## src/rtl/axis_upsizer_n.sv

```systemverilog
// axis_upsizer_n: packs N W-bit AXI-Stream beats into one N*W-bit word; ports aclk/aresetn, in_t{data,last,valid,ready}, out_t{data,keep,last,valid,ready}
module axis_upsizer_n #(
  parameter int W         = 40,
  parameter int N         = 4,
  parameter int MSB_FIRST = 0
) (
  input  logic           aclk,
  input  logic           aresetn,
  input  logic [W-1:0]   in_tdata,
  input  logic           in_tlast,
  input  logic           in_tvalid,
  output logic           in_tready,
  output logic [N*W-1:0] out_tdata,
  output logic [N-1:0]   out_tkeep,
  output logic           out_tlast,
  output logic           out_tvalid,
  input  logic           out_tready
);
  localparam int CW = $clog2(N);
  localparam logic [CW-1:0] LAST = CW'(N - 1);
  logic [N*W-1:0] acc_data_q, acc_data_d, out_data_q, out_data_d, word_data;
  logic [N-1:0]   acc_keep_q, acc_keep_d, out_keep_q, out_keep_d, word_keep, kx;
  logic [CW-1:0]  cnt_q, cnt_d, lane;
  logic           acc_last_q, acc_last_d, out_last_q, out_last_d, out_valid_q, out_valid_d;
  logic           pend_q, pend_d;
  logic           slot_free, acc_in, load_pend, load_new, done, contig;
  always_comb begin
    slot_free   = !out_valid_q | out_tready;
    in_tready   = !pend_q | slot_free;
    acc_in      = in_tvalid & in_tready;
    load_pend   = pend_q & slot_free;
    lane        = (MSB_FIRST != 0) ? LAST - cnt_q : cnt_q;
    done        = acc_in & ((cnt_q == LAST) | in_tlast);
    load_new    = done & slot_free & !pend_q;
    // a departing pending word leaves an empty accumulator for this cycle's beat
    for (int k = 0; k < N; k++) begin
      word_data[k*W +: W] = (acc_in && lane == CW'(k)) ? in_tdata
                          : load_pend ? '0 : acc_data_q[k*W +: W];
      word_keep[k]        = (acc_in && lane == CW'(k)) | (!load_pend & acc_keep_q[k]);
    end
    acc_data_d  = load_new ? '0 : word_data;
    acc_keep_d  = load_new ? '0 : word_keep;
    acc_last_d  = done ? in_tlast : acc_last_q;
    cnt_d       = done ? '0 : acc_in ? cnt_q + CW'(1) : cnt_q;
    pend_d      = (pend_q & !slot_free) | (done & !load_new);
    out_data_d  = load_pend ? acc_data_q : load_new ? word_data : out_data_q;
    out_keep_d  = load_pend ? acc_keep_q : load_new ? word_keep : out_keep_q;
    out_last_d  = load_pend ? acc_last_q : load_new ? in_tlast : out_last_q;
    out_valid_d = load_pend | load_new | (out_valid_q & !out_tready);
    kx          = (MSB_FIRST != 0) ? ~out_keep_q : out_keep_q;
    contig      = ((kx + N'(1)) & kx) == '0;
  end
  always_ff @(posedge aclk or negedge aresetn) begin
    if (!aresetn) begin
      acc_data_q  <= '0;
      acc_keep_q  <= '0;
      acc_last_q  <= 1'b0;
      cnt_q       <= '0;
      pend_q      <= 1'b0;
      out_data_q  <= '0;
      out_keep_q  <= '0;
      out_last_q  <= 1'b0;
      out_valid_q <= 1'b0;
    end else begin
      acc_data_q  <= acc_data_d;
      acc_keep_q  <= acc_keep_d;
      acc_last_q  <= acc_last_d;
      cnt_q       <= cnt_d;
      pend_q      <= pend_d;
      out_data_q  <= out_data_d;
      out_keep_q  <= out_keep_d;
      out_last_q  <= out_last_d;
      out_valid_q <= out_valid_d;
    end
  end
  assign out_tdata  = out_data_q;
  assign out_tkeep  = out_keep_q;
  assign out_tlast  = out_last_q;
  assign out_tvalid = out_valid_q;
  a_hold:   assert property (@(posedge aclk) disable iff (!aresetn) out_tvalid && !out_tready |=> out_tvalid);
  a_stable: assert property (@(posedge aclk) disable iff (!aresetn)
                             out_tvalid && !out_tready |=> $stable(out_tdata) && $stable(out_tkeep));
  a_pend:   assert property (@(posedge aclk) disable iff (!aresetn) pend_q |-> out_tvalid);
  a_keep:   assert property (@(posedge aclk) disable iff (!aresetn) out_tvalid |-> out_tkeep != '0);
  a_contig: assert property (@(posedge aclk) disable iff (!aresetn) out_tvalid |-> contig);
endmodule

```

## config.mk

```make
export PLATFORM = asap7
export DESIGN_NAME = axis_upsizer_n
export DESIGN_NICKNAME = d
export VERILOG_FILES = /design/src/rtl/axis_upsizer_n.sv
export SDC_FILE = /design/constraint.sdc
export NUM_CORES = 1
export LEC_CHECK = 0
export ABC_AREA = 1
export BUFFER_PORTS_ARGS = -buffer_cell BUFx2_ASAP7_75t_R
export CAP_MARGIN = 30
export CORE_MARGIN = 0.75
export CORE_UTILIZATION = 48
export CORNER = TC
export CTS_BUF_LIST = BUFx4_ASAP7_75t_R BUFx8_ASAP7_75t_R
export CTS_CLUSTER_SIZE = 24
export DETAILED_ROUTE_END_ITERATION = 7
export PLACE_DENSITY = 0.82
export SETUP_SLACK_MARGIN = 50.0
export SYNTH_ARGS = -nofsm -noshare
export SYNTH_HDL_FRONTEND = slang
export SYNTH_SLANG_ARGS = --single-unit
```

## constraint.sdc

```tcl
# times in ps, capacitances in fF
create_clock -name aclk -period 290 [get_ports aclk]
set_input_delay 43.5 -clock aclk [delete_from_list [all_inputs] [get_ports aclk]]
set_output_delay 43.5 -clock aclk [all_outputs]
set_load 5 [all_outputs]
```

## asap7_excerpts/config.mk

```make
# Some lines of asap7/config.mk
# The design's config.mk overrides what is set with ?=.
export DONT_USE_CELLS          = *x1p*_ASAP7* *xp*_ASAP7*
export DONT_USE_CELLS          += SDF* ICG*
export IO_PLACER_H             ?= M4
export IO_PLACER_V             ?= M5
export MIN_ROUTING_LAYER       ?= M2
export MIN_CLK_ROUTING_LAYER   ?= M4
export MAX_ROUTING_LAYER       ?= M7
```

## asap7_excerpts/tech.lef

```lef
# Some lines of asap7/lef/asap7_tech_1x_201209.lef
LAYER M1
  TYPE ROUTING ;
  DIRECTION VERTICAL ;
  PITCH 0.036 ;
  WIDTH 0.018 ;
END M1
LAYER M2
  TYPE ROUTING ;
  DIRECTION HORIZONTAL ;
  WIDTH 0.018 ;
  PITCH 0.045 0.036 ;
END M2
LAYER M3
  TYPE ROUTING ;
  DIRECTION VERTICAL ;
  PITCH 0.036 ;
  WIDTH 0.018 ;
END M3
LAYER M4
  TYPE ROUTING ;
  DIRECTION HORIZONTAL ;
  PITCH 0.048 ;
  WIDTH 0.024 ;
END M4
LAYER M5
  TYPE ROUTING ;
  DIRECTION VERTICAL ;
  PITCH 0.048 ;
  WIDTH 0.024 ;
END M5
LAYER M6
  TYPE ROUTING ;
  DIRECTION HORIZONTAL ;
  PITCH 0.064 ;
  WIDTH 0.032 ;
END M6
LAYER M7
  TYPE ROUTING ;
  DIRECTION VERTICAL ;
  PITCH 0.064 ;
  WIDTH 0.032 ;
  TYPE ROUTING ;
  DIRECTION VERTICAL ;
END M7
# Some lines of asap7/lef/asap7sc7p5t_28_R_1x_220121a.lef
SITE asap7sc7p5t
  CLASS CORE ;
  SIZE 0.054 BY 0.270 ;
END asap7sc7p5t
```

## asap7_excerpts/setRC.tcl

```tcl
# Some lines of asap7/setRC.tcl
# kohm/um and fF/um, for estimates until the routed wires are extracted.
set_layer_rc -layer M2 -resistance 4.62311E-02 -capacitance 1.84542E-01
set_layer_rc -layer M3 -resistance 3.63251E-02 -capacitance 1.53955E-01
set_layer_rc -layer M4 -resistance 2.03083E-02 -capacitance 1.89434E-01
set_layer_rc -layer M5 -resistance 1.93005E-02 -capacitance 1.71593E-01
set_layer_rc -layer M6 -resistance 1.18619E-02 -capacitance 1.76146E-01
set_layer_rc -layer M7 -resistance 1.25311E-02 -capacitance 1.47030E-01
set_wire_rc -signal -resistance 3.23151E-02 -capacitance 1.73323E-01
set_wire_rc -clock -resistance 5.13971E-02 -capacitance 1.44549E-01
```

## asap7_excerpts/cells.lib

```liberty
/* Excerpt of the cell library that the flow read, with its values unchanged. It holds, for a
   selection of cell families, the type with the most instances after synthesis. Some cells of the
   worst setup path after layout are included. Delay tables are given for some arcs of that path,
   cut to the rows and columns near its slews and loads. Further tables are examples, with their
   first few index points only. All files have the units and conditions of the first. Other cells,
   attributes and tables are omitted. */
/* asap7/lib/NLDM/asap7sc7p5t_AO_RVT_TT_nldm_211120.lib.gz */
library (asap7sc7p5t_AO_RVT_TT_nldm_211120) {
  delay_model : table_lookup;
  capacitive_load_unit (1,ff);
  leakage_power_unit : "1pW";
  time_unit : "1ps";
  voltage_unit : "1V";
  input_threshold_pct_fall : 50;
  input_threshold_pct_rise : 50;
  nom_temperature : 25;
  nom_voltage : 0.7;
  output_threshold_pct_fall : 50;
  output_threshold_pct_rise : 50;
  slew_lower_threshold_pct_fall : 10;
  slew_lower_threshold_pct_rise : 10;
  slew_upper_threshold_pct_fall : 90;
  slew_upper_threshold_pct_rise : 90;
  operating_conditions (PVT_0P7V_25C) {
    process : 1;
    temperature : 25;
    voltage : 0.7;
  }
  lu_table_template (delay_template_7x7_x1) {
    variable_1 : input_net_transition;
    variable_2 : total_output_net_capacitance;
  }
  cell (AOI21x1_ASAP7_75t_R) {
    area : 0.11664;
    pin (Y) {
      direction : output;
      function : "(!A1 * !B) + (!A2 * !B)";
      timing () {
        related_pin : "A2";
        timing_sense : negative_unate;
        timing_type : combinational;
        cell_rise (delay_template_7x7_x1) {
          index_1 ("10, 20, 40");
          index_2 ("2.88, 5.76");
          values ( \
            "20.0967, 31.2791", \
            "22.8172, 33.9947", \
            "27.8388, 39.3208" \
          );
        }
      }
    }
    pin (A1) {
      direction : input;
      capacitance : 1.11252;
    }
    pin (A2) {
      direction : input;
      capacitance : 0.963289;
    }
    pin (B) {
      direction : input;
      capacitance : 1.13437;
    }
  }
}
/* asap7/lib/NLDM/asap7sc7p5t_INVBUF_RVT_TT_nldm_220122.lib.gz */
library (asap7sc7p5t_INVBUF_RVT_TT_nldm_211120) {
  lu_table_template (delay_template_7x7_x1) {
    variable_1 : input_net_transition;
    variable_2 : total_output_net_capacitance;
  }
  cell (BUFx12f_ASAP7_75t_R) {
    area : 0.26244;
    pin (Y) {
      direction : output;
      function : "A";
      timing () {
        related_pin : "A";
        timing_sense : positive_unate;
        timing_type : combinational;
        cell_rise (delay_template_7x7_x1) {
          index_1 ("10, 20, 40");
          index_2 ("5.76, 11.52, 23.04");
          values ( \
            "16.961, 19.547, 24.0485", \
            "20.194, 22.7676, 27.2723", \
            "25.062, 27.7024, 32.2982" \
          );
        }
      }
    }
    pin (A) {
      direction : input;
      capacitance : 2.34288;
    }
  }
  cell (BUFx2_ASAP7_75t_R) {
    area : 0.0729;
    leakage_power () {
      value : 136.426;
    }
    pin (Y) {
      direction : output;
      function : "A";
    }
    pin (A) {
      direction : input;
      capacitance : 0.534279;
    }
  }
  cell (BUFx6f_ASAP7_75t_R) {
    area : 0.1458;
    pin (Y) {
      direction : output;
      function : "A";
      timing () {
        related_pin : "A";
        timing_sense : positive_unate;
        timing_type : combinational;
        cell_rise (delay_template_7x7_x1) {
          index_1 ("10, 20, 40, 80, 160");
          index_2 ("2.88, 5.76, 11.52, 23.04");
          values ( \
            "16.4199, 18.8364, 23.095, 31.0416", \
            "19.7255, 22.1322, 26.3731, 34.3126", \
            "24.7103, 27.1907, 31.4782, 39.4574", \
            "31.5073, 34.1041, 38.4662, 46.4557", \
            "40.4254, 43.3018, 47.886, 55.9021" \
          );
        }
      }
    }
    pin (A) {
      direction : input;
      capacitance : 1.20287;
    }
  }
  cell (INVx1_ASAP7_75t_R) {
    area : 0.04374;
    leakage_power () {
      value : 51.1588;
    }
    pin (Y) {
      direction : output;
      function : "!A";
    }
    pin (A) {
      direction : input;
      capacitance : 0.619928;
    }
  }
}
/* asap7/lib/NLDM/asap7sc7p5t_OA_RVT_TT_nldm_211120.lib.gz */
library (asap7sc7p5t_OA_RVT_TT_nldm_211120) {
  lu_table_template (delay_template_7x7_x1) {
    variable_1 : input_net_transition;
    variable_2 : total_output_net_capacitance;
  }
  cell (OAI21x1_ASAP7_75t_R) {
    area : 0.11664;
    pin (Y) {
      direction : output;
      function : "(!A1 * !A2) + (!B)";
      timing () {
        related_pin : "A2";
        timing_sense : negative_unate;
        timing_type : combinational;
        cell_rise (delay_template_7x7_x1) {
          index_1 ("5, 10, 20, 40");
          index_2 ("0.72, 1.44");
          values ( \
            "10.3322, 13.1683", \
            "11.6909, 14.5349", \
            "14.1583, 17.2087", \
            "17.7709, 21.4119" \
          );
        }
      }
    }
    pin (A1) {
      direction : input;
      capacitance : 1.1124;
    }
    pin (A2) {
      direction : input;
      capacitance : 0.952497;
    }
    pin (B) {
      direction : input;
      capacitance : 1.25069;
    }
  }
}
/* asap7/lib/NLDM/asap7sc7p5t_SEQ_RVT_TT_nldm_220123.lib */
library (asap7sc7p5t_SEQ_RVT_TT_nldm_220123) {
  lu_table_template (delay_template_7x7) {
    variable_1 : input_net_transition;
    variable_2 : total_output_net_capacitance;
  }
  power_lut_template (passive_power_template_7x1) {
    variable_1 : input_transition_time;
  }
  cell (DFFASRHQNx1_ASAP7_75t_R) {
    area : 0.37908;
    leakage_power () {
      value : 288.555;
    }
    pin (QN) {
      direction : output;
      function : "IQN";
      timing () {
        related_pin : "CLK";
        timing_sense : non_unate;
        timing_type : rising_edge;
        cell_rise (delay_template_7x7) {
          index_1 ("10, 20");
          index_2 ("1.44, 2.88");
          values ( \
            "58.1956, 66.7304", \
            "61.5683, 70.0939" \
          );
        }
      }
    }
    pin (CLK) {
      direction : input;
      capacitance : 0.462899;
      internal_power () {
        when : "(!D * !RESETN * !SETN * !QN)";
        rise_power (passive_power_template_7x1) {
          index_1 ("5, 10, 20");
          values ( \
            "0.267014, 0.264108, 0.259228" \
          );
        }
      }
    }
    pin (D) {
      direction : input;
      capacitance : 0.561679;
    }
    pin (RESETN) {
      direction : input;
      capacitance : 0.73979;
    }
    pin (SETN) {
      direction : input;
      capacitance : 1.07945;
    }
    ff (IQN,IQNN) {
      clear : "!SETN";
      clocked_on : "CLK";
      next_state : "!D";
      preset : "!RESETN";
    }
  }
}
/* asap7/lib/NLDM/asap7sc7p5t_SIMPLE_RVT_TT_nldm_211120.lib.gz */
library (asap7sc7p5t_SIMPLE_RVT_TT_nldm_211120) {
  lu_table_template (delay_template_7x7_x1) {
    variable_1 : input_net_transition;
    variable_2 : total_output_net_capacitance;
  }
  power_lut_template (power_template_7x7_x1) {
    variable_1 : input_transition_time;
    variable_2 : total_output_net_capacitance;
  }
  cell (AND2x2_ASAP7_75t_R) {
    area : 0.08748;
    leakage_power () {
      value : 149.786;
    }
    pin (Y) {
      direction : output;
      function : "(A * B)";
    }
    pin (A) {
      direction : input;
      capacitance : 0.483326;
    }
    pin (B) {
      direction : input;
      capacitance : 0.526322;
    }
  }
  cell (NAND2x1_ASAP7_75t_R) {
    area : 0.08748;
    leakage_power () {
      value : 91.2355;
    }
    pin (Y) {
      direction : output;
      function : "(!A) + (!B)";
      internal_power () {
        related_pin : "B";
        rise_power (power_template_7x7_x1) {
          index_1 ("5, 10");
          index_2 ("0.72, 1.44, 2.88");
          values ( \
            "0.193895, 0.201608, 0.207855", \
            "0.186267, 0.19231, 0.1993" \
          );
        }
      }
    }
    pin (A) {
      direction : input;
      capacitance : 0.990183;
    }
    pin (B) {
      direction : input;
      capacitance : 0.990331;
    }
  }
  cell (NAND2x2_ASAP7_75t_R) {
    area : 0.1458;
    pin (Y) {
      direction : output;
      function : "(!A) + (!B)";
      timing () {
        related_pin : "B";
        timing_sense : negative_unate;
        timing_type : combinational;
        cell_fall (delay_template_7x7_x1) {
          index_1 ("10, 20, 40, 80");
          index_2 ("1.44, 2.88, 5.76");
          values ( \
            "8.28015, 10.4692, 14.6821", \
            "10.3667, 13.2746, 17.8812", \
            "13.0418, 17.0663, 23.338", \
            "16.1875, 21.5632, 30.1308" \
          );
        }
      }
    }
    pin (A) {
      direction : input;
      capacitance : 1.92205;
    }
    pin (B) {
      direction : input;
      capacitance : 2.03952;
    }
  }
  cell (NOR2x1_ASAP7_75t_R) {
    area : 0.08748;
    pin (Y) {
      direction : output;
      function : "(!A * !B)";
      timing () {
        related_pin : "A";
        timing_sense : negative_unate;
        timing_type : combinational;
        cell_fall (delay_template_7x7_x1) {
          index_1 ("20, 40, 80");
          index_2 ("1.44, 2.88");
          values ( \
            "16.4268, 21.2972", \
            "21.9899, 28.065", \
            "29.4085, 37.7984" \
          );
        }
      }
    }
    pin (A) {
      direction : input;
      capacitance : 1.00136;
    }
    pin (B) {
      direction : input;
      capacitance : 1.01718;
    }
  }
}
```

Use of the excerpt's cells after synthesis

Cells by type:

| cell type        | number | area of all instances (µm²) |
|---|---|---|
| DFFASRHQNx1      | 334    | 126.613 |
| INVx1            | 323    | 14.128 |
| NAND2x1          | 245    | 21.433 |
| AND2x2           | 180    | 15.746 |
| BUFx2            | 169    | 12.320 |
| OAI21x1          | 164    | 19.129 |
| AOI21x1          | 141    | 16.446 |
| NOR2x1           | 58     | 5.074 |
| NAND2x2          | 1      | 0.146 |
| other types (10) | 552    | 67.447 |
| all cells        | 2,167  | 298.482 |

Cell delays on the worst setup path of the routed design

Extracted parasitics: loads include the wires, and delays are computed at the effective capacitance, not at the whole load.

Kind: register to register
Launch clock arrival: 86.2 ps

Arcs:

| cell type   | arc     | transitions | wire delay to the input (ps) | slew at the input (ps) | load (fF) | cell delay (ps) |
|---|---|---|---|---|---|---|
| DFFASRHQNx1 | CLK->QN | rise->rise  | 0.0                          | 14.1                   | 1.95      | 62.5 |
| NOR2x1      | A->Y    | rise->fall  | 0.1                          | 31.3                   | 2.26      | 22.6 |
| AOI21x1     | A2->Y   | fall->rise  | 0.3                          | 25.0                   | 4.35      | 29.6 |
| NAND2x2     | B->Y    | rise->fall  | 0.6                          | 46.2                   | 3.08      | 18.1 |
| AOI21x1     | A2->Y   | fall->rise  | 0.2                          | 21.6                   | 3.93      | 27.1 |
| BUFx6f      | A->Y    | rise->rise  | 0.2                          | 42.0                   | 9.95      | 29.8 |
| BUFx6f      | A->Y    | rise->rise  | 1.9                          | 21.8                   | 4.65      | 21.0 |
| BUFx12f     | A->Y    | rise->rise  | 2.0                          | 13.6                   | 12.15     | 20.1 |
| BUFx12f     | A->Y    | rise->rise  | 2.2                          | 16.6                   | 12.21     | 21.3 |
| NAND2x2     | B->Y    | rise->fall  | 1.8                          | 16.2                   | 1.33      | 9.3 |
| OAI21x1     | A2->Y   | fall->rise  | 0.2                          | 10.4                   | 0.75      | 11.9 |

Arrival: 369.2 ps
Data required time: 356.2 ps
Slack: -12.9 ps

==> flow_results.org <==
** CTS
- Clock-pin slew on the worst setup and hold paths :: 15 ps
- Clock tree synthesis selected as its root buffer the cell BUFx8_ASAP7_75t_R.
- Clock latency of the later-clocked register in the worst-skew pair :: roughly 90 ps
- Clock buffer depth :: 3
- Number of sinks handled by clock tree synthesis :: 334
- Number of H-tree branching levels :: 2
- TritonCTS clock tree :: built
- Number of clock buffers inserted by TritonCTS :: 41

** Placement
- Cells after DPL :: between 2,000 and 3,000
- Once placement finished, the instance area stood at 340 µm².
- OpenSTA, run right after detailed placement, puts the worst setup slack at -2.26 ps.
- Summed over all nets, the half-perimeter wirelength after detailed placement is around 5100 µm.
- Final weighted congestion of routability-driven global placement :: 0.578
- Port buffer count :: 211

** Setup path
- Data on the critical path is required at its endpoint by 356 ps.
- The most critical setup path has its endpoint at out_tdata[29].
- Walking the worst path, the cells encountered are NOR2x1 > AOI21x1 > NAND2x2 > AOI21x1 > BUFx6f > BUFx6f > BUFx12f > BUFx12f > NAND2x2 > OAI21x1.
- At the worst endpoint, the arrival time is between 300 and 400 ps.
- Along the worst path, the maximum fanout reaches 7.
- Critical path startpoint category :: register
- In this run the register-to-register setup slack is -13 ps.
- Crit path buffers/inverters :: 4
- On the worst path, the slowest cell contributes a delay of around 63 ps.
- Origin of the critical flop-to-flop path :: out_tvalid
- Cell depth of the worst setup path :: 10
- Critical path startpoint :: out_tvalid
- The worst setup path is captured at a register.
- Slowest cell on the critical path :: DFFASRHQNx1_ASAP7_75t_R
- Worst reg2reg endpoint :: out_tdata[29]
- Measured in cells, the most critical reg-to-reg path has a length of 10.
- In this design, the largest share of critical-path delay is due to buffers and inverters.
- The worst setup path is of the register to register kind.

** STA
- Unrepaired setup endpoints after global routing :: true
- Setup slack on the critical path of the routed design comes to -12.9 ps.
- Final Hold Fails :: 0
- Max transition margin :: 0.550
- Final worst path period need :: 303 ps
- For this run, the top clock speed supported by timing is between 3 and 4 GHz.
- Setup Skew :: 7.07 ps
- The count of final max-slew check failures came to 0.
- At the pin with the least slew margin, the transition time is 144 ps.
- Setup TNS :: -441 ps
- Worst hold-check slack :: 3.52 ps
- In the finished design, the share of the clock period the worst path needs comes to 1.04.
- Setup violations remaining at the end of the flow were counted as roughly 110.

** Die
- Horizontal die dimension :: 26.4 µm
- The core region is 618 µm².
- The floorplan has ~90 rows.
- The die is 26.4 µm tall.
- The die covers around 700 µm².
- I/O pin total :: 212
- The initial utilization of the core area, before any placement, comes to 0.483.

** Routing
- Detailed-route DRC error count :: 0
- The first detailed-routing pass ran for 4 iterations.
- Detail-routed via count per cell :: 7.36
- Detailed-route wire length per cell :: 2.53 µm
- The detailed router finished its first iteration with 511 violations.
- Total via count in the routed design :: between 20,000 and 25,000
- In this run the remaining antenna-violating nets after routing total 0.
- Summed over all layers, the routed wires come to around 7700 µm.

** Synthesis
- Sequential element share of the synthesized area :: 0.424
- Syn Area/Cell :: between 0.1 and 0.15 µm²
- After synthesis, the largest family of logic cells by area is simple AND/OR/NAND/NOR gates.
- Syn Std Cell Area :: 298 µm²
- The synthesized design contains 334 register bits.
- Share of the synthesized area in compound gates (AO/OA/AOI/OAI) :: 0.207
- Of the total synthesized cell area, the portion taken by XOR and XNOR cells is 0.
- Of the total synthesized cell area, the portion taken by AND, OR, NAND and NOR gates is 0.275.
- Number of instances in the synthesized netlist :: around 2,200
- Adder-cell area share of the yosys netlist :: 0
- Yosys cell types :: 19
- Yosys Warn Count :: 1

** Outcome
- The run finished, with violations left.
- Violated checks :: negative setup slack

** Power
- VDD sags by at most approximately 5.8 mV.
- Leakage power total :: 0.315 µW
- Power spread over the standard cell area amounts to 17,500 mW/mm².

** Flow run
- Number of max-capacitance violations reported :: 0

** Cells and area
- The repair_antennas step left the layout with diodes totalling 0.
- Register area :: about 130 µm²
- Area grow syn2layout :: 29.1%
- Excluding fillers, the count of instances in the completed layout stands at 3,068.
- For this run, the post-layout net count is roughly 2,900.
- Summing all multi-input logic gate instances after layout gives 151 µm².
- The finished cells cover 385 µm².
- The filler cells instantiated in the layout total 2,693.
- Fraction of layout instances using a drive strength above 1 :: 0.310

** Global routing
- The number of global-route vias before repair came to about 20,000.
- The first global-routing pass estimated 11,000 µm of wire.
- Global-route congestion overflow total :: 0
- Across every metal layer, demand over resource in global routing totals 0.122.
- Largest net degree at the start of global routing :: between 60 and 70

** Worst hold path
- Worst hold path cell count :: 4
- Class of the worst hold path :: primary input to register
power breakdown:
part | internal [µW] | total [µW] | switching [µW]
clock network | 652 | 1160 | 509
logic | 1410 | 3480 | 2070
registers | 1850 | 2080 | 238
sequential cells by signal, indices dropped and copies added, names as in the netlist:
| register | cells |
|---|---|
| acc_data_q | 160 |
| acc_keep_q | 4 |
| acc_last_q | 1 |
| cnt_q | 2 |
| out_tdata | 160 |
| out_tkeep | 4 |
| out_tlast | 1 |
| out_tvalid | 1 |
| pend_q | 1 |
Yosys cell counts (all sizes together):
cell	instances	area [µm²]
OR4	1	0.102
BUF	186	13.8
AND3	61	5.34
AO21	106	9.27
AOI211	60	10.5
INV	323	14.1
AOI21	141	16.4
OA21	63	6.43
TIEHI	1	0.0437
AND4	81	8.27
OAI21	164	19.1
NOR2	58	5.07
AND2	180	15.7
DFFASRHQN	334	127
NAND2	246	21.6
NAND3	162	26.0
worst min-delay path: stages:
cell	delay (ps)
BUFx2_ASAP7_75t_R	15
BUFx2_ASAP7_75t_R	22
AOI21x1_ASAP7_75t_R	13
OAI21x1_ASAP7_75t_R	9
worst min-delay path by stage:
stage | from | to | slack, ps
floorplan | aresetn | acc_data_q[0] | 22
global placement | out_tlast | out_tlast | 57
detailed placement | out_tlast | out_tlast | 57
CTS | in_tdata[38] | acc_data_q[78] | 2
global route | in_tdata[38] | acc_data_q[78] | 0.4
finish | in_tdata[36] | out_tdata[156] | 4
through the flow:
step	util	total power [µW]
finish	0.623	6720
global route	0.623	6930
CTS	0.578	6400
detailed placement	0.551	5210
global placement	0.551	5170
floorplan	-	4510
what timing repair did:
item	in CTS	in global routing
setup buffers	1	40
hold endpoints to repair	123	1
endpoints found under the setup margin	408	497
hold buffers	45	1
pin swaps	20	98
cloned	2	45
layout make-up:
| class | count | share of cell area |
|---|---|---|
| multi-input combinational | 1323 | 0.391 |
| sequential | 334 | 0.329 |
| timing repair buffer | 499 | 0.164 |
| tie | 334 | 0.0379 |
| inverter | 323 | 0.0376 |
| clock buffer | 58 | 0.0252 |
| tap | 184 | 0.0139 |
| clock inverter | 13 | 0.00208 |
routing by layer:
metal | track usage | vias up | wire (µm)
M3 | 0.243 | 1827 | 3890
M6 | 0 | 2 | 0
M1 | - | 8015 | -
M2 | 0.302 | 12500 | 2640
M7 | 0 | - | 4
M5 | 0.0190 | 2 | 186
M4 | 0.0329 | 213 | 1020
cell families (layout without fill, tap and decap cells):
| logic type | Yosys count | in the layout |
|---|---|---|
| compound gates | 534 | 534 |
| simple gates | 789 | 789 |
| other cells | 1 | 334 |
| flops | 334 | 334 |
| buf+inv | 509 | 893 |
cell usage in the layout, fill, tap and decap left out, types with 11 or more instances in the layout:
cell type,n
AND2x2_ASAP7_75t_R,168
AND2x4_ASAP7_75t_R,12
AND3x1_ASAP7_75t_R,61
AND4x1_ASAP7_75t_R,80
AO21x1_ASAP7_75t_R,104
AOI211x1_ASAP7_75t_R,60
AOI21x1_ASAP7_75t_R,141
BUFx12f_ASAP7_75t_R,90
BUFx2_ASAP7_75t_R,255
BUFx3_ASAP7_75t_R,64
BUFx4_ASAP7_75t_R,11
BUFx6f_ASAP7_75t_R,62
BUFx8_ASAP7_75t_R,56
DFFASRHQNx1_ASAP7_75t_R,334
INVx1_ASAP7_75t_R,313
INVx2_ASAP7_75t_R,16
NAND2x1_ASAP7_75t_R,217
NAND2x2_ASAP7_75t_R,29
NAND3x1_ASAP7_75t_R,133
NAND3x2_ASAP7_75t_R,29
NOR2x1_ASAP7_75t_R,48
OA21x2_ASAP7_75t_R,63
OAI21x1_ASAP7_75t_R,164
TIEHIx1_ASAP7_75t_R,334
Note: power is estimated with default switching activity, not from simulation.
